===== config.mk =====
export PLATFORM = asap7
export DESIGN_NAME = regfile_param
export DESIGN_NICKNAME = d
export VERILOG_FILES = /design/src/rtl/regfile_pkg.sv /design/src/rtl/regfile_scoreboard.sv /design/src/rtl/regfile_param.sv
export SDC_FILE = /design/constraint.sdc
export NUM_CORES = 2
export LEC_CHECK = 0
export BUFFER_PORTS_ARGS = -buffer_cell BUFx2_ASAP7_75t_R
export CORE_UTILIZATION = 60
export CORNER = BC
export CTS_CLUSTER_SIZE = 28
export DETAILED_ROUTE_END_ITERATION = 8
export HOLD_SLACK_MARGIN = 2.0
export PLACE_DENSITY = 0.82
export SYNTH_ARGS = -nofsm -noshare
export SYNTH_HDL_FRONTEND = slang
export SYNTH_SLANG_ARGS = --single-unit
export TNS_END_PERCENT = 100

===== constraint.sdc =====
# times in ps, capacitances in fF
create_clock -name clk -period 5600 [get_ports clk]
set_input_delay 280 -clock clk [delete_from_list [all_inputs] [get_ports clk]]
set_output_delay 280 -clock clk [all_outputs]
set_load 2 [all_outputs]

===== src/rtl/regfile_pkg.sv =====
// Shared defaults and types for the parameterised register file.
package regfile_pkg;
  localparam int DATA_W_DEF  = 32;
  localparam int ADDR_W_DEF  = 5;
  localparam int INIT_R1_DEF = 7;

  typedef logic [DATA_W_DEF-1:0] word_t;
endpackage


===== src/rtl/regfile_scoreboard.sv =====
// Pending-write scoreboard: one bit per register, set on issue, cleared on
// writeback. A new issue beats a writeback to the same register in one cycle.
module regfile_scoreboard import regfile_pkg::*; #(
  parameter int ADDR_W = ADDR_W_DEF,
  localparam int DEPTH = 1 << ADDR_W
) (
  input  logic              clk,
  input  logic              rst,
  input  logic              we,
  input  logic [ADDR_W-1:0] wr_addr,
  input  logic              iss_valid,
  input  logic [ADDR_W-1:0] iss_addr,
  output logic [DEPTH-1:0]  pend
);
  logic [DEPTH-1:0] pend_nxt;

  // Next pending vector: clear first so a same-register issue overrides it.
  always_comb begin
    pend_nxt = pend;
    if (we) pend_nxt[wr_addr] = 1'b0;
    if (iss_valid && iss_addr != '0) pend_nxt[iss_addr] = 1'b1;
    pend_nxt[0] = 1'b0;
  end

  // Pending state register.
  always_ff @(posedge clk or posedge rst) begin
    if (rst) pend <= '0;
    else     pend <= pend_nxt;
  end
endmodule


===== src/rtl/regfile_param.sv =====
// Multi-read-port register file with pending-write scoreboard and stall.
// Register 0 is hardwired to zero; register 1 resets to INIT_R1.
// Optional macro REGFILE_BYPASS_EN forwards the in-flight write to any read
// port on the same address and hides that port's busy bit.
module regfile_param import regfile_pkg::*; #(
  parameter int DATA_W  = DATA_W_DEF,
  parameter int ADDR_W  = ADDR_W_DEF,
  parameter int NUM_RD  = 2,            // 2..4 read ports
  parameter int INIT_R1 = INIT_R1_DEF
) (
  input  logic                     clk,
  input  logic                     rst,
  input  logic [NUM_RD-1:0]        rd_en,
  input  logic [NUM_RD*ADDR_W-1:0] rd_addr,
  output logic [NUM_RD*DATA_W-1:0] rd_data,
  output logic [NUM_RD-1:0]        rd_busy,
  input  logic                     we,
  input  logic [ADDR_W-1:0]        wr_addr,
  input  logic [DATA_W-1:0]        wr_data,
  input  logic                     iss_valid,
  input  logic [ADDR_W-1:0]        iss_addr,
  output logic                     stall,
  output logic                     eq,
  output logic [DATA_W-1:0]        outreg
);
  localparam int DEPTH = 1 << ADDR_W;

  logic [DEPTH-1:0][DATA_W-1:0]  mem;
  logic [DEPTH-1:0]              pend;
  logic [NUM_RD-1:0][ADDR_W-1:0] addr_v;
  logic [NUM_RD-1:0][DATA_W-1:0] rd_word;

  assign addr_v  = rd_addr;
  assign rd_data = rd_word;

  // Storage: reset wins over any concurrent write; address 0 never written.
  always_ff @(posedge clk or posedge rst) begin
    if (rst) begin
      for (int k = 0; k < DEPTH; k++)
        mem[k] <= (k == 1) ? DATA_W'(INIT_R1) : '0;
    end else if (we && wr_addr != '0) begin
      mem[wr_addr] <= wr_data;
    end
  end

  regfile_scoreboard #(.ADDR_W(ADDR_W)) u_sb (
    .clk       (clk),
    .rst       (rst),
    .we        (we),
    .wr_addr   (wr_addr),
    .iss_valid (iss_valid),
    .iss_addr  (iss_addr),
    .pend      (pend)
  );

  // Per-port combinational read and busy lookup.
  for (genvar i = 0; i < NUM_RD; i++) begin : g_rd
    logic [DATA_W-1:0] stored;
    assign stored = (addr_v[i] == '0) ? '0 : mem[addr_v[i]];
`ifdef REGFILE_BYPASS_EN
    logic hit;
    assign hit        = we && (wr_addr == addr_v[i]) && (addr_v[i] != '0);
    assign rd_word[i] = hit ? wr_data : stored;
    assign rd_busy[i] = pend[addr_v[i]] & ~hit;
`else
    assign rd_word[i] = stored;
    assign rd_busy[i] = pend[addr_v[i]];
`endif
  end

  assign stall  = |(rd_en & rd_busy);
  assign eq     = (rd_word[0] == rd_word[1]);
  assign outreg = mem[1];
endmodule


* After elaboration in Yosys (flattened, before gate mapping)
Index checks and enable logic that the tools add are counted.
** Storage, ports and cells
- Bits of input ports :: 58
- Register bits :: 1055
- Output and inout bits :: 100
** Cells by class
- Multiplexer cells :: 19
- $lt $le $gt $ge :: 6
- Equal/unequal tests :: 1
- Reduce and logical (&&, ||, !) cells :: 9
- Bitwise operators :: 4
** Operator list (number)
- 1024-bit bitwise mux :: 1
- 32-bit binary-select mux with 5-bit select :: 2
- 32-bit 2-to-1 mux :: 7
- 32-bit demux with 5-bit select :: 1
- 32-bit AND :: 1
- 32-bit == test :: 1
- 32-bit NOT :: 1
- 32-bit bitwise OR :: 1
- 5-bit by 6-bit < comparator with 1-bit output, second input constant :: 4
- 1-bit binary-select mux with 5-bit select :: 2
- 1-bit demux with 5-bit select :: 2
- 5-bit by 1-bit >= comparator with 1-bit output, second input constant :: 2
- 5-bit zero test :: 2
- 5-bit nonzero test :: 2
- 1-bit logical AND :: 4
- 1-bit 2-to-1 mux :: 4
- 2-bit AND :: 1
- 2-bit OR reduction :: 1

* Depth between registers and ports, before layout
- Depth in word-level cells :: 9
- Depth in mapped cells :: 13
- Depth with buffers taken out :: 9

* Modules after synthesis
Synthesis repeated with hierarchy kept, for this count alone.
** Unflattened totals
- Cell total of the unflattened synthesis :: 7355
- Area, all modules :: 973.754 um2
** By module, submodules not included
- regfile_param :: times used 1, seq. area each 376.047 um2, area each 950.252 um2, cells an instance 7184
- regfile_scoreboard :: times used 1, seq. area each 11.751 um2, area each 23.503 um2, cells an instance 171

* Worst setup path before layout
No wires, ideal clock.
- Path kind :: input-to-output
- Start :: input rd_addr[0]
- End :: output eq
- Buffers on the path :: 3
- Required time :: 5320.0 ps
- Setup slack :: 4790.0 ps
- Stages :: 12
- Arrival time :: 530.0 ps
- Cells stage by stage :: BUFx12f > BUFx12f > NAND2x1 > OA211x2 > OA33x2 > OA211x2 > OA211x2 > BUFx2 > XNOR2x2 > AND4x1 > AND5x1 > AND4x2
** Between the ends
- Cells in the longest elaborated chain, start to end :: 4
** RTL lines
- from (decl) :: line regfile_param.sv:14 : input logic [NUM_RD*ADDR_W-1:0] rd_addr,
- 32-bit binary-select mux with 5-bit select :: line regfile_param.sv:59 : assign stored = (addr_v[i] == '0) ? '0 : mem[addr_v[i]];
- 32-bit 2-to-1 mux (not written as such) :: line regfile_param.sv:59
- 32-bit 2-to-1 mux (*) :: line regfile_param.sv:59
- named net rd_data[26] :: line regfile_param.sv:15 : output logic [NUM_RD*DATA_W-1:0] rd_data,
- 32-bit == test (*) :: line regfile_param.sv:72 : assign eq = (rd_word[0] == rd_word[1]);
- to (decl) :: line regfile_param.sv:23 : output logic eq,
The timed path passes the listed nets; every way through them passes the cells marked *. The select of a mux whose other input is x is not followed.

* Final worst setup path
- Start :: input rd_addr[5]
- End :: output eq
** Between the ends
- Cells in the longest elaborated chain, start to end :: 4
** RTL lines (line)
- 32-bit binary-select mux with 5-bit select :: regfile_param.sv:59
- 32-bit 2-to-1 mux (not written as such) :: regfile_param.sv:59
- 32-bit 2-to-1 mux (*) :: regfile_param.sv:59
- 32-bit == test (*) :: regfile_param.sv:72
Mark *: on every way between the ends. The rest lies on a longest branch, timed or not. The select of a mux whose other input is x is not followed.

==> out/metrics.cfg <==
[setup_path]
critPathMaxFanout=126
r2r-end=mem[352]
critical_path.n_buffers_inverters=5
critical_setup_path_kind=primary input to primary output
worstPathRequired_ps=5320
type_of_element_capturing_the_critical_path=primary output
worstRegToRegCells=2
max_stage_delay_ps=67
timing.reg2reg.setup_slack_ps=5497
critical-path-top-cell-by-count=BUFx6f_ASAP7_75t_R
worst_ep_arrival_time_ps=938
regToRegStartpoint=mem[352]
critical_path.startpoint_type=primary input
timing.critical_path.cells=BUFx8, BUFx6f, BUFx6f, BUFx6f, OA211x2, OA33x2, AO21x1, OA21x2, XNOR2x2, AND4x1, AND4x1, AND4x2, BUFx2
crit_family=buffers and inverters
crit_path_top_delay_cell=OA211x2_ASAP7_75t_R

[synthesis]
synth_top_cell_by_area=DFFASRHQNx1_ASAP7_75t_R
synth_area_leaders=DFFASRHQNx1_ASAP7_75t_R 40%, NAND2x1_ASAP7_75t_R 13%, OA21x2_ASAP7_75t_R 11%
yosys.area.top_type_share_pct=40.3
synth_comb_area_leader=compound AO/OA/AOI/OAI gates
avgSynthCellArea_sq_um=0.133
synth_compound_area_share_pct=30.9
syn-cell-area_sq_um=962
synth_seq_cells=1023
post_synthesis_sequential_area_ratio_pct=40.3
synth-xor-area-share_pct=0.540
post_synth_fa_ha_maj_area_fraction_pct=0
yosysWarningCount=1
post_synth_inst_count=7227
synth_cell_type_count=42
simple_logic_cell_fraction_of_the_synthesized_area_pct=18.6

[hold_path]
count_of_cells_along_the_worst_hold_path=1
min_delay_worst_endpoint=u_sb.pend[4]
hold_path_startpoint=u_sb.pend[4]
hold_class=flip-flop to flip-flop

[sta]
final-hold-violation-count=0
worst_case_hold_slack_ps=39.6
shortest_clock_period_the_worst_path_allows_after_layout_ps=1218
timing.slew.headroom_pct=0.293
finalClockSkew_ps=0
achievable-frequency_mhz=821
share_of_the_clock_period_used_by_the_worst_path_after_layout_pct=21.7
totalNegativeSetupSlack_ps=0
tightestPinTransition_ps=319
timing.final.setup_violations=0
final-max-slew-violation-count=0
setup_repair_after_global_routing_missed_its_margin=false

[layout]
finalNetCount=7821
final_layout_size_suffix_gt1_share_pct=33.7
final_core_util_pct=62.4
area.growth.synth_to_final_pct=3.65
layout.cell_area.non_filler_sq_um=997
diodes=0

[detailed_routing]
drt_pass1_iterations=6
finalWirelength_um=29700
wl_m2_um=7450
m3_wirelength_um=14000
route.vias.total=77500
detail_route.vias_per_cell=9.48
antenna_left=0
m4_wirelength_um=6890
drc=0
post_drt_wl_per_cell_um=3.63
max_used_layer=M7
dr.first_iter.drc_count=2611

[place]
post_detailed_placement_half_perimeter_wirelength_um=17300
gp_congestion=0.622
port-buffer-count=157
placement.cell_area_sq_um=973

[die]
fp.dieArea_sq_mm=0.00177
initial_utilization_pct=60.2
core-area_sq_mm=0.00160
placementRows=148
floorplan.die.height_um=42.0
die_x_um=42.0
design.portCount=158

[global_routing]
grt_max_degree=167
first_global_vias=65300
grt_pass1_wl_um=41800
overflow=0
gr-usage-all-layers_pct=19.5

[cts]
clock_path_buffers=3
cts.clk_slew.worst_paths_ps=14
cts_tree=built
clkLatencyLatePin_ps=85
post_cts_resize_count=0
cts_hold_repair.buffers=0
postCtsSetupBuffers=0
tritoncts.num_buffers=54
cts_sinks=1023
cts.root.buffer_cell=BUFx8_ASAP7_75t_R
htreeDepth=2

[status]
run_status=finished clean

[power]
ir_drop_worst_vdd_uv=437
pwr_density_cell_mw_per_mm2=910
total_leakage_power_nw=515

[job]
drv.max_cap_violation_count=0

[stage by stage]
step / std cells / total power (W) / setup WS (ps)
4_1_cts: 8173 / 0.000898 / 4486
2_1_floorplan: 8249 / 0.000684 / 2690
3_3_place_gp: 8076 / 0.000685 / 4485
6_report: 8175 / 0.000908 / 4382
3_5_place_dp: 8076 / 0.000689 / 4484
5_1_grt: 8175 / 0.000924 / 4406
[worst max path at each step]
stage | start | endpoint | depth (start not counted)
after global placement | rd_addr[0] | eq | 13
after floorplan | rst | outreg[0] | 1
after detailed placement | rd_addr[0] | eq | 13
final | rd_addr[5] | eq | 13
after global routing | rd_addr[5] | eq | 13
after CTS | rd_addr[0] | eq | 13
[synth_stat cells (all sizes together)]
master,number
AO21,612
INV,578
OA22,1
OA21,1045
AO31,5
AO33,1
OA33,111
DFFASRHQN,1023
AND5,2
AND4,11
OR3,298
AOI22,37
TIEHI,1
AND3,78
OA211,839
OR2,47
NAND2,1399
AND2,167
NOR2,21
OAI21,5
BUF,801
AOI21,3
OR5,7
OAI22,16
OR4,5
AO221,9
AOI221,33
AO32,40
XNOR2,32
[layout by cell type (no fill, tap or decap), drive strengths merged, types with 9 or more instances in the layout]
master,n
DFFASRHQN,1023
AND4,11
AND3,78
AO32,40
TIEHI,1023
NAND2,1399
AOI221,33
XNOR2,32
OA33,111
OAI22,16
AND2,167
AOI22,37
AO221,9
OA211,839
OA21,1045
BUF,345
NOR2,21
OR3,298
AO21,612
OR2,47
INV,588
[registers in the layout, summed over array words and instances, names as in the netlist]
register   flops
mem          960
outreg        32
u_sb.pend     31
[layout make-up]
class                      count  area (sq um)
fill                        8060           602
multi-input combinational   4824           482
sequential                  1023           388
tie                         1023          44.7
inverter                     578          25.4
timing repair buffer         259          22.6
clock buffer                  86          22.5
tap                          371          10.8
clock inverter                11          1.14
[per-layer routing]
layer | vias up | track usage, %
M2 | 41500 | 43.1
M1 | 25000 | -
M6 | 10 | 0.441
M3 | 9796 | 38.7
M5 | 89 | 4.53
M4 | 1052 | 9.53
M7 | - | 0.400
[worst reg2reg max path: stages (launching register included)]
cell	delay [ps]
DFFASRHQNx1_ASAP7_75t_R	54
NAND2x1_ASAP7_75t_R	17
OA21x2_ASAP7_75t_R	20
[where the power goes]
part	internal [W]	switching, W
sequential	0.000332	0.0000490
clock	0.000114	0.000101
combinational	0.000168	0.000143
total	0.000614	0.000293
[cell families (layout without fill, tap and decap cells)]
logic type             count (synthesis)  count (layout)
AO/OA/AOI/OAI                       2757            2757
XOR/XNOR                              32              32
buffers and inverters               1379             934
flip-flops                          1023            1023
other                                  1            1023
AND/OR/NAND/NOR                     2035            2035
Note: power is estimated with default switching activity, not from simulation.
